==> src/rtl/seg7_scan_decoder.sv <==
// Monitors multiplexed seven-segment pins, decodes each settled digit back to a
// nibble and publishes the 4-digit value once enough identical scans are seen.
module seg7_scan_decoder #(
   parameter int SETTLE  = 4,
   parameter int STABLE  = 2,
   parameter int TIMEOUT = 4096
) (
   input  logic        clk,
   input  logic        rst,
   input  logic [3:0]  an,
   input  logic        ca,
   input  logic        cb,
   input  logic        cc,
   input  logic        cd,
   input  logic        ce,
   input  logic        cf,
   input  logic        cg,
   output logic [15:0] value,
   output logic        valid,
   output logic        update,
   output logic [3:0]  glyph_err,
   output logic [1:0]  dbg_state
);

   localparam int CTR_W   = (SETTLE  > 1) ? $clog2(SETTLE + 1)  : 1;
   localparam int MATCH_W = (STABLE  > 1) ? $clog2(STABLE + 1)  : 1;
   localparam int TO_W    = (TIMEOUT > 1) ? $clog2(TIMEOUT + 1) : 1;

   typedef enum logic [1:0] {
      ST_WAIT   = 2'd0,
      ST_SETTLE = 2'd1,
      ST_SAMPLE = 2'd2,
      ST_HOLD   = 2'd3
   } state_t;

   // Returns {hit, nibble}; hit=0 for any pattern outside the hex glyph table.
   function automatic logic [4:0] decode_glyph(input logic [6:0] s);
      logic [4:0] r;
      case (s)
         7'h40:   r = 5'h10;
         7'h79:   r = 5'h11;
         7'h24:   r = 5'h12;
         7'h30:   r = 5'h13;
         7'h19:   r = 5'h14;
         7'h12:   r = 5'h15;
         7'h02:   r = 5'h16;
         7'h78:   r = 5'h17;
         7'h00:   r = 5'h18;
         7'h10:   r = 5'h19;
         7'h08:   r = 5'h1A;
         7'h03:   r = 5'h1B;
         7'h46:   r = 5'h1C;
         7'h21:   r = 5'h1D;
         7'h06:   r = 5'h1E;
         7'h0E:   r = 5'h1F;
         default: r = 5'h00;
      endcase
      return r;
   endfunction

   // Returns {exactly_one_low, digit_index}; blank and ghosted anodes give 0.
   function automatic logic [2:0] anode_index(input logic [3:0] a);
      logic [2:0] r;
      case (a)
         4'b1110: r = 3'b100;
         4'b1101: r = 3'b101;
         4'b1011: r = 3'b110;
         4'b0111: r = 3'b111;
         default: r = 3'b000;
      endcase
      return r;
   endfunction

   state_t             state_q, state_d;
   logic [3:0]         an_r_q, an_r_d, an_p_q, an_p_d;
   logic [6:0]         seg_r_q, seg_r_d, seg_p_q, seg_p_d;
   logic [CTR_W-1:0]   ctr_q, ctr_d;
   logic [1:0]         samp_idx_q, samp_idx_d;
   logic [3:0]         samp_an_q, samp_an_d;
   logic [6:0]         samp_seg_q, samp_seg_d;
   logic [15:0]        scan_q, scan_d, prev_q, prev_d;
   logic [3:0]         mask_q, mask_d, err_q, err_d;
   logic [MATCH_W-1:0] match_q, match_d;
   logic [TO_W-1:0]    to_q, to_d;
   logic [15:0]        value_q, value_d;
   logic               valid_q, valid_d, update_q, update_d;

   logic [2:0]         sel;
   logic               stable;
   logic [4:0]         dec;
   logic [15:0]        scan_new;
   logic [3:0]         mask_new, err_new;
   logic [MATCH_W-1:0] match_nx;

   // Digit capture state machine.
   always_comb begin
      state_d    = state_q;
      ctr_d      = ctr_q;
      samp_idx_d = samp_idx_q;
      samp_an_d  = samp_an_q;
      samp_seg_d = samp_seg_q;
      an_r_d     = an;
      seg_r_d    = {cg, cf, ce, cd, cc, cb, ca};
      an_p_d     = an_r_q;
      seg_p_d    = seg_r_q;
      sel        = anode_index(an_r_q);
      stable     = (an_r_q == an_p_q) && (seg_r_q == seg_p_q);

      case (state_q)
         ST_WAIT: begin
            if (sel[2]) begin
               state_d = ST_SETTLE;
               ctr_d   = '0;
            end
         end
         ST_SETTLE: begin
            if (!sel[2]) begin
               state_d = ST_WAIT;
               ctr_d   = '0;
            end else if (!stable) begin
               ctr_d = '0;
            end else if (ctr_q == CTR_W'(SETTLE - 1)) begin
               state_d    = ST_SAMPLE;
               ctr_d      = '0;
               samp_idx_d = sel[1:0];
               samp_an_d  = an_r_q;
               samp_seg_d = seg_r_q;
            end else begin
               ctr_d = ctr_q + CTR_W'(1);
            end
         end
         ST_SAMPLE: state_d = ST_HOLD;
         ST_HOLD: begin
            if (an_r_q != samp_an_q) state_d = ST_WAIT;
         end
         default: state_d = ST_WAIT;
      endcase
   end

   // Scan assembly, stability matching and timeout.
   always_comb begin
      scan_d   = scan_q;
      prev_d   = prev_q;
      mask_d   = mask_q;
      err_d    = err_q;
      match_d  = match_q;
      to_d     = to_q;
      value_d  = value_q;
      valid_d  = valid_q;
      update_d = 1'b0;

      dec      = decode_glyph(samp_seg_q);
      scan_new = scan_q;
      scan_new[{samp_idx_q, 2'b00} +: 4] = dec[4] ? dec[3:0] : 4'h0;
      mask_new = mask_q | (4'b0001 << samp_idx_q);
      err_new  = err_q | (dec[4] ? 4'b0000 : (4'b0001 << samp_idx_q));
      match_nx = (scan_new != prev_q)            ? MATCH_W'(1) :
                 (match_q == MATCH_W'(STABLE))   ? match_q     :
                                                   match_q + MATCH_W'(1);

      if (state_q == ST_SAMPLE) begin
         to_d = '0;
         if (mask_new == 4'hF) begin
            // Completed scan: the digit written this cycle takes part in the compare.
            scan_d  = scan_new;
            prev_d  = scan_new;
            mask_d  = 4'h0;
            err_d   = 4'h0;
            match_d = match_nx;
            if ((match_nx == MATCH_W'(STABLE)) && (err_new == 4'h0)) begin
               value_d  = scan_new;
               valid_d  = 1'b1;
               update_d = (scan_new != value_q) || !valid_q;
            end
         end else begin
            scan_d = scan_new;
            mask_d = mask_new;
            err_d  = err_new;
         end
      end else if (to_q != TO_W'(TIMEOUT)) begin
         to_d = to_q + TO_W'(1);
         if (to_q == TO_W'(TIMEOUT - 1)) begin
            valid_d = 1'b0;
            mask_d  = 4'h0;
            match_d = '0;
         end
      end
   end

   always_ff @(posedge clk) begin
      if (!rst) begin
         state_q    <= ST_WAIT;
         an_r_q     <= 4'hF;
         seg_r_q    <= 7'h7F;
         an_p_q     <= 4'hF;
         seg_p_q    <= 7'h7F;
         ctr_q      <= '0;
         samp_idx_q <= 2'd0;
         samp_an_q  <= 4'hF;
         samp_seg_q <= 7'h7F;
         scan_q     <= 16'h0;
         prev_q     <= 16'h0;
         mask_q     <= 4'h0;
         err_q      <= 4'h0;
         match_q    <= '0;
         to_q       <= '0;
         value_q    <= 16'h0;
         valid_q    <= 1'b0;
         update_q   <= 1'b0;
      end else begin
         state_q    <= state_d;
         an_r_q     <= an_r_d;
         seg_r_q    <= seg_r_d;
         an_p_q     <= an_p_d;
         seg_p_q    <= seg_p_d;
         ctr_q      <= ctr_d;
         samp_idx_q <= samp_idx_d;
         samp_an_q  <= samp_an_d;
         samp_seg_q <= samp_seg_d;
         scan_q     <= scan_d;
         prev_q     <= prev_d;
         mask_q     <= mask_d;
         err_q      <= err_d;
         match_q    <= match_d;
         to_q       <= to_d;
         value_q    <= value_d;
         valid_q    <= valid_d;
         update_q   <= update_d;
      end
   end

   assign value     = value_q;
   assign valid     = valid_q;
   assign update    = update_q;
   assign glyph_err = err_q;
   assign dbg_state = state_q;

endmodule

==> config.mk <==
export PLATFORM = ihp-sg13g2
export DESIGN_NAME = seg7_scan_decoder
export DESIGN_NICKNAME = d
export VERILOG_FILES = /design/src/rtl/seg7_scan_decoder.sv
export SDC_FILE = /design/constraint.sdc
export NUM_CORES = 1
export LEC_CHECK = 0
export BUFFER_PORTS_ARGS = -buffer_cell sg13g2_buf_2
export CORE_MARGIN = 25
export CORE_UTILIZATION = 56
export DETAILED_ROUTE_END_ITERATION = 8
export PLACE_DENSITY = 0.84
export SLEW_MARGIN = 20
export SYNTH_ARGS = -nofsm -noshare
export SYNTH_HDL_FRONTEND = slang
export SYNTH_SLANG_ARGS = --single-unit
==> constraint.sdc <==
create_clock -name clk -period 1.9 [get_ports clk]
set_input_delay 0 -clock clk [delete_from_list [all_inputs] [get_ports clk]]
set_output_delay 0 -clock clk [all_outputs]
set_load 0.1 [all_outputs]
### Word-level counts from Yosys, hierarchy flattened

Index checks and enable logic that the tools add are counted.

* logic and storage cells: 119
* flip-flop bits (word level): 113
* output and inout bits: 24
* bits of input ports: 13

* eq/ne operators: 39
* add/sub/neg operators: 4
* muxes and demuxes: 32
* bitwise gates (word level): 3
* reduce and logical (&&, ||, !) cells: 20
* shift-type cells: 3

Operator list (number)
* $pmux W5 S16: 1
* $ne A16 B16 Y1: 2
* $eq A7 B7 Y1 const B: 4
* $mux W4: 7
* $mux W2: 11
* $eq A7 B5 Y1 const B: 3
* $eq A7 B6 Y1 const B: 3
* $bwmux W16: 1
* $eq A4 B4 Y1 const B: 4
* $reduce_and A4 Y1: 4
* $shift A4 B6 Y16 const A: 1
* $shiftx A4 B6 Y16: 1
* $eq A7 B2 Y1 const B: 2
* $eq A7 B4 Y1 const B: 2
* $add A13 B1 Y13 const B: 1
* $eq A13 B12 Y1 const B: 1
* $ne A13 B13 Y1 const B: 1
* $mux W3: 4
* $pmux W3 S4: 1
* $eq A2 B2 Y1 const B: 4
* $or A4 B4 Y4: 2
* $pmux W2 S4: 1
* $eq A7 B3 Y1 const B: 1
* $eq A7 B7 Y1: 1
* other kinds (25): 38

### Depth between registers and ports, before layout

Gate-level depths: netlist of the first run.

* word-level depth: 12
* gate-level depth with buffers: 15
* depth with buffers taken out: 9

### Worst setup path after synthesis of the first run

OpenSTA, ideal clock, no wires.

* path kind: register to register
* from: register samp_seg_q[4]
* to: register value_q[9], in the netlist value[9]
* clock period less this slack: 1.869 ns
* arrival time: 1.752 ns
* setup slack: 0.031 ns
* buffers on the path: 5
* cell stages (with the launch flop): 14
* path through: dfrbpq_1 buf_4 mux2_1 a221oi_1 buf_2 buf_4 nand2_1 a221oi_1 nand4_1 nor4_2 nand2_2 buf_8 buf_16 mux2_1

* longest elaborated chain between the ends: 10
* elaborated cells on any way between the ends: 28

RTL lines
* from (decl): RTL line 80 `logic [6:0] samp_seg_q, samp_seg_d;`
* from (signal assigned): RTL line 219 `samp_seg_q <= samp_seg_d;`
* $eq A7 B4 Y1, or another cell as far along: RTL line 39 `case (s)`
* $pmux W5 S16 *: RTL line 39
* $mux W4: RTL line 154 `scan_new[{samp_idx_q, 2'b00} +: 4] = dec[4] ? dec[3:0] : 4'h0;`
* $shiftx A4 B6 Y16: RTL line 154
* $bwmux W16: RTL line 154
* $ne A16 B16 Y1: RTL line 157 `match_nx = (scan_new != prev_q) ? MATCH_W'(1) :`
* $mux W2: RTL line 157
* $eq A2 B2 Y1: RTL line 170 `if ((match_nx == MATCH_W'(STABLE)) && (err_new == 4'h0)) begin`
* $logic_and A1 B1 Y1: RTL line 170
* $reduce_and A3 Y1 (no source line)
* to (signal assigned): RTL line 226 `value_q <= value_d;`
* to (decl): RTL line 85 `logic [15:0] value_q, value_d;`

Every way passes the cells marked *; elsewhere a longest branch is shown, timed or not.
A chain may end at the register's enable or synchronous reset.

### Worst setup path in the final report of the first run

* from: register samp_seg_q[0]
* to: register value_q[12], in the netlist value[12]

Same word-level chain as after synthesis.

==> metrics.yaml, run 1 <==
status: "finished, violations left"
violations: "max-fanout violations, negative setup slack"
drtPass1Iterations: 4
p_clk_share_pct: 51.0
slowest_stage: "dfrbpq_2"
path_cells: "buf_8 -> nand3b_1 -> buf_1 -> or3_1 -> nand3_1 -> buf_4 -> nor3_1 -> or3_1 -> nand4_1 -> nor4_2 -> nand2_2 -> buf_8 -> mux2_1"
timing.final.crit_share_pct: 104.8
core_area_um2: 22290
final_cell_mix: "buf_1 (143), tiehi (113), dfrbpq_1 (106)"
fmax_mhz: 502.2
crit_type: "flip-flop to flip-flop"
portBuffers: 36
die_w_um: 202.1
clk_path_buf_depth: 3
preCtsSetupSlack_ns: -0.07859
drtAntennaViolNets: 0
seqCellArea_um2: 5548
htree_levels: 5
vdd_drop_max_v: 0.008027
p_sw_w: 0.001164
dpl-instance-area_um2: 14480
drive_above_1_share_pct: 12.23
drc: 0
dpl.cell_count: 1070
grt-ovfl-total: 0
leakage_nw: 480.9
drt-total-wl_mm: 28.56
n_fill_cell: 936
drv_slew: 0
worstPathArrival_ns: 2.25
grtUsageTotal_pct: 9.288
taps: 0
first_global_vias: 6787
clock-sinks: 113
place_hpwl_mm: 20.24
sequentialPowerShare_pct: 46.3
finalSetupViolCount: 20
clk_pin_slew_ns: 0.03
nets: 1177
cts_buffers: 49
ys_warn_count: 1
vias_per_cell: 5.970
fin_cells: 1177
cap_viol_max_count: 0
cp-start-kind: "flip-flop"
slew_headroom_pct: 87.25
hold_viol_final: 0
post_drt_wl_per_cell_um: 24.27
grt_pass1_wl_mm: 44.63
root_buffer: "buf_8"
clock_skew_ns: 0.01537
p_per_area_nw_per_um2: 416.5
insertion_delay_ns: 0.38
ios: 37
drtIter0Drc: 519
drv_fanout: 1
postLayoutCellArea_um2: 16650
die-area_um2: 40830
cp.required_ns: 2.16
tightestPinTransition_ns: 0.3197
dieHeight_um: 202.1
ys_seq_area_share_pct: 42.76
placementRows: 39
grt_max_degree: 17
avgSynthCellArea_um2: 15.18
synth_cell_types: 39
vias: 7027
gp_congestion: 0.5753
final_util_pct: 74.72
slowest_delay_ns: 0.23
initial_core_util_pct: 58.09
setup_ws_ns: -0.09121
crit_fanout: 8
synth_cells: 853
fin_setup_tns_ns: -1.515
antenna_found_initial: 0
p_sw_share_pct: 16.77
ys_ff_latch: 113
multi_input_area_um2: 6588
hp-class: "primary input to flip-flop"
final.min_clock_period_ns: 1.991
pwr-share-comb_pct: 2.7
synth_area_um2: 12950
endpoint_kind: "flip-flop"
rsz0062_at_grt: "yes"
area_delta_synth_final_pct: 28.63
p_int_w: 0.005773
cts_tree: "done"
mostFrequentLayoutCell: "buf_1"
antenna-diode-count: 0
[metal layers]
layer / up-vias / track usage (%) / routed length (um)
Metal5: - / 0 / 266
Metal3: 333 / 13.90 / 11750
Metal2: 3166 / 23.85 / 14600
Metal1: 3504 / - / -
Metal4: 24 / 0.5294 / 1949
[cells by family after synthesis]
| family | after synthesis | share of synthesized area [%] |
|---|---|---|
| XOR/XNOR | 52 | 5.830 |
| buffers and inverters | 94 | 6.867 |
| AO/OA/AOI/OAI | 130 | 9.973 |
| multiplexers | 30 | 4.358 |
| other | 1 | 0.05606 |
| flip-flops | 113 | 42.76 |
| AND/OR/NAND/NOR | 433 | 30.16 |
[cell usage after synthesis]
cell | number | area share, %
nand3_1 | 30 | 2.1
nand4_1 | 14 | 1.2
o21ai_1 | 42 | 2.9
a22oi_1 | 16 | 1.3
inv_2 | 1 | 0.056
a221oi_1 | 12 | 1.3
nand2b_1 | 66 | 4.6
nor4_1 | 13 | 1.1
buf_1 | 40 | 2.2
and2_1 | 46 | 3.2
dfrbpq_1 | 113 | 43
mux4_1 | 1 | 0.29
buf_4 | 11 | 1.2
or3_1 | 9 | 0.88
nor4_2 | 3 | 0.50
nand3b_1 | 6 | 0.59
a21oi_1 | 55 | 3.9
and3_1 | 12 | 1.2
and4_1 | 7 | 0.78
nor3_1 | 20 | 1.4
nor3_2 | 2 | 0.25
a21o_1 | 5 | 0.49
nor2b_1 | 17 | 1.2
buf_16 | 2 | 0.70
xor2_1 | 17 | 1.9
nand2_2 | 1 | 0.084
xnor2_1 | 35 | 3.9
nand2b_2 | 2 | 0.22
nor2b_2 | 1 | 0.098
buf_8 | 4 | 0.73
inv_1 | 22 | 0.92
nand2_1 | 86 | 4.8
or4_1 | 4 | 0.45
mux2_1 | 29 | 4.1
tiehi | 1 | 0.056
nor2_2 | 3 | 0.25
nor2_1 | 82 | 4.6
or2_1 | 9 | 0.63
buf_2 | 14 | 0.98
[critical path: cells and delay by family, from the launching register on]
family | cells | cell delay [ns]
buf+inv | 4 | 0.41
flops | 1 | 0.23
simple gates | 8 | 1.10
mux | 1 | 0.13
[final cells by class]
class,count,area share [%]
clock buffers,49,9.031
repair buffers,219,11.92
inverters,23,0.7626
clock inverters,15,0.4902
tie cells,113,4.924
flip-flops and latches,113,33.32
multi-input cells,645,39.56
[state kept, by name, indices dropped and copies added (netlist names), 2 cells and up]
name and flops:
an_p_d 4, glyph_err 4, samp_idx_q 2, seg_p_d 7, samp_seg_q 7, match_q 2, seg_p_q 7, ctr_q 3
prev_q 16, scan_q 16, samp_an_q 4, value 16, an_p_q 4, to_q 13, mask_q 4, dbg_state 2
[path summary, 6_finish.rpt]
check        depth (start not counted)                endpoint  slack, ns                       start
min reg2reg                          2  mask_q[0]$_SDFFE_PN0P_       0.30      mask_q[0]$_SDFFE_PN0P_
max reg2reg                         13  value[12]$_SDFFE_PN0P_      -0.09  samp_seg_q[0]$_SDFFE_PN1P_
min                                  3   seg_p_d[5]$_SDFF_PN1_       0.16                          cf
max                                 13  value[12]$_SDFFE_PN0P_      -0.09  samp_seg_q[0]$_SDFFE_PN1P_
[power by group through the flow]
stage / Clock, W / Combinational, W / Sequential, W
global placement: 0 / 0.000161 / 0.00323
floorplan: 0 / 0.000116 / 0.00324
global route: 0.00369 / 0.000210 / 0.00322
CTS: 0.00355 / 0.000181 / 0.00321
detailed placement: 0 / 0.000164 / 0.00323
finish: 0.00354 / 0.000189 / 0.00321
[stage by stage]
| step | power (W) | hold slack, ns |
|---|---|---|
| 5_1_grt | 0.007115 | 0.1367 |
| 3_5_place_dp | 0.003398 | 0.1636 |
| 2_1_floorplan | 0.003357 | 0.09675 |
| 3_3_place_gp | 0.003393 | 0.1596 |
| 6_report | 0.006937 | 0.1633 |
| 4_1_cts | 0.006939 | 0.1343 |
[what timing repair did]
item,4_1_cts,5_1_grt
pin swaps,11,23
endpoints found under the setup margin,17,45
resized for setup,16,14
endpoints found under the hold margin,21,0
setup buffers,18,16
cloned,0,0
hold buffers,12,0
(Power assumes the default switching activity.)
==> run 2, diff against run 1 <==
--- a/config.mk
+++ b/config.mk
@@ -5,11 +5,13 @@
 export SDC_FILE = /design/constraint.sdc
 export NUM_CORES = 1
 export LEC_CHECK = 0
+export ABC_AREA = 1
 export BUFFER_PORTS_ARGS = -buffer_cell sg13g2_buf_2
 export CORE_MARGIN = 25
-export CORE_UTILIZATION = 56
+export CORE_UTILIZATION = 55
 export DETAILED_ROUTE_END_ITERATION = 8
-export PLACE_DENSITY = 0.84
+export HOLD_SLACK_MARGIN = 0.1
+export PLACE_DENSITY = 0.83
 export SLEW_MARGIN = 20
 export SYNTH_ARGS = -nofsm -noshare
 export SYNTH_HDL_FRONTEND = slang
==> run 2 against run 1 <==
The flow still finishes with violations (max-fanout violations, negative setup slack). Sequential cell count unchanged. Clock power about the same. Worst setup slack improved by 0.066 ns. Largest power group unchanged.
==> metrics.yaml, run 2 <==
hp-class: "primary input to flip-flop"
drt-total-wl_mm: 24.87
area_delta_synth_final_pct: 32.01
endpoint_kind: "flip-flop"
status: "finished, violations left"
clk_pin_slew_ns: 0.02
clock-sinks: 113
die-area_um2: 37510
synth_area_um2: 11350
ios: 37
post_drt_wl_per_cell_um: 22.86
crit_fanout: 7
hold_viol_final: 0
dieHeight_um: 193.7
route.metal4.wl_mm: 1.901
ys_warn_count: 1
synth_commonest_cells: "nand2_1 (165), dfrbpq_1 (113), inv_1 (86)"
gp_congestion: 0.5139
clk_path_buf_depth: 3
cp-start-kind: "flip-flop"
cts_buffers: 49
p_sw_w: 0.001265
vias_per_cell: 5.746
htree_levels: 5
busiest_layer: "Metal2"
synth_most_common_cell: "nand2_1"
initial_core_util_pct: 56.75
p_per_area_nw_per_um2: 472.9
sequentialPowerShare_pct: 45.9
worstPathArrival_ns: 2.18
core_area_um2: 20010
portBuffers: 36
p_int_w: 0.005821
cp.required_ns: 2.16
setup_ws_ns: -0.02556
first_global_vias: 5924
timing.final.crit_share_pct: 101.3
grt_use_metal4_pct: 0.1799
yosys_most_used_dff: "dfrbpq_1"
drv_slew: 0
drtIter0Drc: 479
root_buffer: "buf_8"
crit_type: "flip-flop to flip-flop"
taps: 0
drc: 0
synth_area_leaders: "dfrbpq_1 (49%), nand2_1 (11%), nand3_1 (4.8%)"
drtAntennaViolNets: 0
place_hpwl_mm: 16.72
leakage_nw: 432.9
vdd_drop_max_v: 0.006049
wl_metal2_mm: 12.50
cap_viol_max_count: 0
final.min_clock_period_ns: 1.926
violations: "max-fanout violations, negative setup slack"
tightestPinTransition_ns: 0.3267
synth_top_area_share_pct: 48.76
drv_fanout: 1
drtPass1Iterations: 4
use_metal2_pct: 22.50
die_w_um: 193.7
preCtsSetupSlack_ns: -0.01798
antenna-diode-count: 0
grt-ovfl-total: 0
final_cell_mix: "nand2_1 (154), tiehi (113), dfrbpq_1 (106)"
whs_ns: 0.1699
n_fill_cell: 838
finalSetupViolCount: 15
synth_cells: 798
grtUsageTotal_pct: 8.761
rsz0062_at_grt: "yes"
nets: 1088
grt_pass1_wl_mm: 37.99
synth_area_leader_cell: "dfrbpq_1"
ys_ff_latch: 113
clock_skew_ns: 0.02705
wl_metal3_mm: 10.45
fin_setup_tns_ns: -0.2152
antenna_found_initial: 0
p_sw_share_pct: 17.85
avgSynthCellArea_um2: 14.23
p_clk_share_pct: 49.5
insertion_delay_ns: 0.38
cts_tree: "done"
final_util_pct: 74.91
pwr-share-comb_pct: 4.6
fin_cells: 1088
slew_headroom_pct: 86.97
dpl.cell_count: 988
grtUsagemetal3_pct: 13.39
vias: 6252
drive_above_1_share_pct: 19.49
ys_seq_area_share_pct: 48.76
placementRows: 37
mostFrequentLayoutCell: "nand2_1"
fmax_mhz: 519.3
synth_cell_types: 32
grt_max_degree: 17
## run 2: cell types whose count changed after synthesis, sizes merged, moves of 12 or more
cell and change:
and2 -44, nand2 +114, inv +68, nand3 +30
a21oi -26, nand2b -29, nor3 +12, mux2 -29
xor2 -12, xnor2 -26, buf -50
## run 2: through the flow
| stage | cell area [um2] | power [W] |
|---|---|---|
| 2_1_floorplan | 12170 | 0.003481 |
| 3_3_place_gp | 12830 | 0.003555 |
| 3_5_place_dp | 12830 | 0.003561 |
| 4_1_cts | 14640 | 0.007077 |
| 5_1_grt | 14990 | 0.007276 |
| 6_report | 14990 | 0.007087 |
## run 2: layout make-up
class                   count  area [um2]  area share [%]
flip-flops and latches    113        5548           37.02
multi-input cells         572        5224           34.85
clock buffers              49        1504           10.04
repair buffers            135        1288           8.596
tie cells                 113       820.1           5.472
inverters                  91       520.7           3.475
clock inverters            15       81.65          0.5448
## run 2: what timing repair did
| action | in CTS | in global routing |
|---|---|---|
| endpoints found under the hold margin | 40 | 0 |
| pin swaps | 2 | 28 |
| resized for setup | 7 | 38 |
| hold buffers | 12 | 0 |
| setup endpoints to repair | 17 | 35 |
| setup buffers | 1 | 24 |
## run 2: power groups by stage
stage                     logic (W)  clock network, W  registers, W
after CTS                  0.000313           0.00351       0.00325
after global routing       0.000358           0.00366       0.00326
after floorplan            0.000164                 0       0.00332
after detailed placement   0.000288                 0       0.00327
after global placement     0.000284                 0       0.00327
final                      0.000325           0.00351       0.00325
## run 2: metal layers
layer | vias up | part of all wire, %
Metal5 | - | 0.084
Metal4 | 4 | 7.6
Metal1 | 3110 | -
Metal2 | 2808 | 50
Metal3 | 330 | 42
## run 2: critical path: stages (launching register included)
cell and delay (ns):
dfrbpq_2 0.23, buf_2 0.10, nor2_2 0.05, nand2_2 0.05
nor2b_1 0.05, nor2_2 0.14, buf_1 0.12, nand4_1 0.18
nor3_2 0.26, a21oi_2 0.13, nand3_1 0.07, nor3_2 0.06
buf_8 0.09, nand2_2 0.05, buf_4 0.12, nand2_2 0.05
nor2b_2 0.08
## run 2: cell families (layout without fill, tap and decap cells)
kind of cell | Yosys count | count (layout) | synth area share, %
simple gates | 464 | 464 | 35.37
flops | 113 | 113 | 48.76
buf+inv | 112 | 290 | 6.233
compound gates | 94 | 94 | 7.780
xor+xnor | 14 | 14 | 1.790
other cells | 1 | 113 | 0.06393
## run 2: final timing paths
| path | from | to | slack (ns) | cells after the start |
|---|---|---|---|---|
| min reg2reg | ctr_q[2]$_SDFFE_PN0P_ | ctr_q[2]$_SDFFE_PN0P_ | 0.28 | 1 |
| max | samp_seg_q[2]$_SDFFE_PN1P_ | value[7]$_SDFFE_PN0P_ | -0.03 | 16 |
| min | an[0] | an_p_d[0]$_SDFF_PN1_ | 0.17 | 3 |
| max reg2reg | samp_seg_q[2]$_SDFFE_PN1P_ | value[7]$_SDFFE_PN0P_ | -0.03 | 16 |
==> run 3, diff against run 2 <==
--- a/config.mk
+++ b/config.mk
@@ -7,8 +7,10 @@
 export LEC_CHECK = 0
 export ABC_AREA = 1
 export BUFFER_PORTS_ARGS = -buffer_cell sg13g2_buf_2
+export CELL_PAD_IN_SITES_DETAIL_PLACEMENT = 0
+export CELL_PAD_IN_SITES_GLOBAL_PLACEMENT = 1
 export CORE_MARGIN = 25
-export CORE_UTILIZATION = 55
+export CORE_UTILIZATION = 43
 export DETAILED_ROUTE_END_ITERATION = 8
 export HOLD_SLACK_MARGIN = 0.1
 export PLACE_DENSITY = 0.83
==> run 3 against run 2 <==
Wire length fell by 8.4%. The flow finishes with violations (max-fanout violations). Via count fell by 11%. Sequential power barely moved. Clock power barely moved. Register-to-register slack improved by 0.06 ns. Clock skew fell by 0.012 ns. Combinational power fell by 3%. Highest routed layer is now Metal4. Clock-buffer cell count did not move. Final area fell by 0.27%. Largest power group unchanged. Worst setup slack improved by 0.059 ns. Non-clock buffer count fell by 4.
==> metrics.yaml, run 3 (synthesis results as in run 2) <==
finalSetupViolCount: 0
vias_per_cell: 5.150
vdd_drop_max_v: 0.006358
fin_cells: 1084
slowest_stage: "nor3_1"
htree_levels: 5
fmax_mhz: 535.6
portBuffers: 36
crit_fanout: 8
preCtsSetupSlack_ns: 0.01310
drive_above_1_share_pct: 18.54
cp-start-kind: "flip-flop"
die-area_um2: 45150
slowest_delay_ns: 0.29
cap_viol_max_count: 0
vias: 5583
final.min_clock_period_ns: 1.867
timing.final.crit_share_pct: 98.26
antenna_found_initial: 0
rsz0062_at_grt: "yes"
clock-sinks: 113
endpoint_kind: "flip-flop"
die_w_um: 212.5
status: "finished, violations left"
antenna-diode-count: 0
n_fill_cell: 1428
drtPass1Iterations: 5
grt_max_degree: 17
tightestPinTransition_ns: 0.3320
mostFrequentLayoutCell: "nand2_1"
grt-ovfl-total: 0
nets: 1084
path_buf_inv: 3
cts_buffers: 49
area_delta_synth_final_pct: 31.66
drtIter0Drc: 203
drv_slew: 0
gp_congestion: 0.4753
core_area_um2: 25680
drtAntennaViolNets: 0
clk_pin_slew_ns: 0.02
cp.required_ns: 2.15
first_global_vias: 5887
post_drt_wl_per_cell_um: 21.02
placementRows: 42
path_cells: "inv_4 -> nand2_2 -> nor2_1 -> nand2_1 -> nand2_2 -> nor2_2 -> buf_1 -> nand4_1 -> nor3_1 -> a21oi_1 -> nand3_1 -> nor3_2 -> buf_1 -> nand3_1 -> nand2_1 -> nor2b_1"
taps: 0
grtUsageTotal_pct: 6.900
setup_ws_ns: 0.03311
drc: 0
p_per_area_nw_per_um2: 473.1
cts_tree: "done"
drv_fanout: 1
worstPathArrival_ns: 2.11
clk_path_buf_depth: 3
clock_skew_ns: 0.01549
dieHeight_um: 212.5
hold_viol_final: 0
drt-total-wl_mm: 22.79
root_buffer: "buf_8"
ios: 37
crit_type: "flip-flop to flip-flop"
insertion_delay_ns: 0.38
grt_pass1_wl_mm: 36.27
slew_headroom_pct: 86.76
violations: "max-fanout violations"
whs_ns: 0.1673
dpl.cell_count: 986
path_delay_family: "simple AND/OR/NAND/NOR gates"
leakage_nw: 761.8
hp-class: "primary input to flip-flop"
place_hpwl_mm: 17.43
initial_core_util_pct: 44.21
final_cell_mix: "nand2_1 (159), tiehi (113), dfrbpq_1 (106)"
==> run 3: changes by cell type in the layout (fill, tap and decap cells not counted), moves of 2 or more <==
cell and delta:
a21oi_1 +2, buf_4 -3, a21oi_2 -2, buf_1 -7, buf_8 +2, nor2_2 -3
dlygate4sd3_1 +5, nand2_2 -5, nor3_1 -2, nor2_1 +3, nand2_1 +5, nor3_2 +2
==> run 3: final cells by class <==
cell class / instances / area, um2 / share of cell area, %
sequential: 113 / 5548 / 37.12
multi-input combinational: 572 / 5195 / 34.75
clock buffer: 49 / 1504 / 10.06
timing repair buffer: 131 / 1277 / 8.546
tie: 113 / 820.1 / 5.487
inverter: 91 / 520.7 / 3.484
clock inverter: 15 / 81.65 / 0.5463
==> run 3: repair_timing <==
action,in CTS,in global routing
hold buffers,17,0
setup buffers,0,17
setup endpoints to repair,0,32
resized for setup,0,30
hold endpoints to repair,36,0
==> run 3: worst paths after layout <==
check	from	to	slack (ns)	depth (start not counted)
max	samp_seg_q[0]$_SDFFE_PN1P_	value[2]$_SDFFE_PN0P_	0.03	16
min reg2reg	to_q[0]$_SDFFE_PP0P_	to_q[0]$_SDFFE_PP0P_	0.27	1
min	ca	seg_p_d[0]$_SDFF_PN1_	0.17	3
max reg2reg	samp_seg_q[0]$_SDFFE_PN1P_	value[2]$_SDFFE_PN0P_	0.03	16
==> run 3: worst register-to-register path: stages (launching register included) <==
cell	delay, ns
dfrbpq_2	0.23
inv_4	0.05
nand2_2	0.04
nor2_1	0.04
nand2_1	0.04
nand2_2	0.06
nor2_2	0.12
buf_1	0.10
nand4_1	0.09
nor3_1	0.29
a21oi_1	0.18
nand3_1	0.09
nor3_2	0.06
buf_1	0.15
nand3_1	0.08
nand2_1	0.06
nor2b_1	0.05
==> run 3: per-stage QoR <==
| step | TNS [ns] | cell area (um2) | util, % | total power, W |
|---|---|---|---|---|
| 3_3_place_gp | 0 | 12820 | 49.91 | 0.003561 |
| 3_5_place_dp | 0 | 12820 | 49.91 | 0.003563 |
| 4_1_cts | 0 | 14680 | 57.16 | 0.007109 |
| 6_report | 0 | 14950 | 58.20 | 0.007071 |
| 2_1_floorplan | 0 | 12170 | - | 0.003481 |
| 5_1_grt | -1.176 | 14950 | 58.20 | 0.007284 |
==> run 3: per-layer routing <==
| metal | vias up | track usage [%] | part of all wire, % | wire (um) |
|---|---|---|---|---|
| Metal5 | - | 0 | 0 | 0 |
| Metal2 | 2416 | 16.37 | 53 | 12040 |
| Metal4 | 0 | 0.05832 | 1.6 | 361 |
| Metal1 | 3099 | - | - | - |
| Metal3 | 68 | 11.65 | 46 | 10380 |
==> run 3: power breakdown <==
group          internal [W]  total (W)  switching [W]
Sequential          0.00322    0.00325      0.0000322
Clock               0.00251    0.00350       0.000989
Combinational     0.0000939   0.000316       0.000222
Total               0.00583    0.00707        0.00124
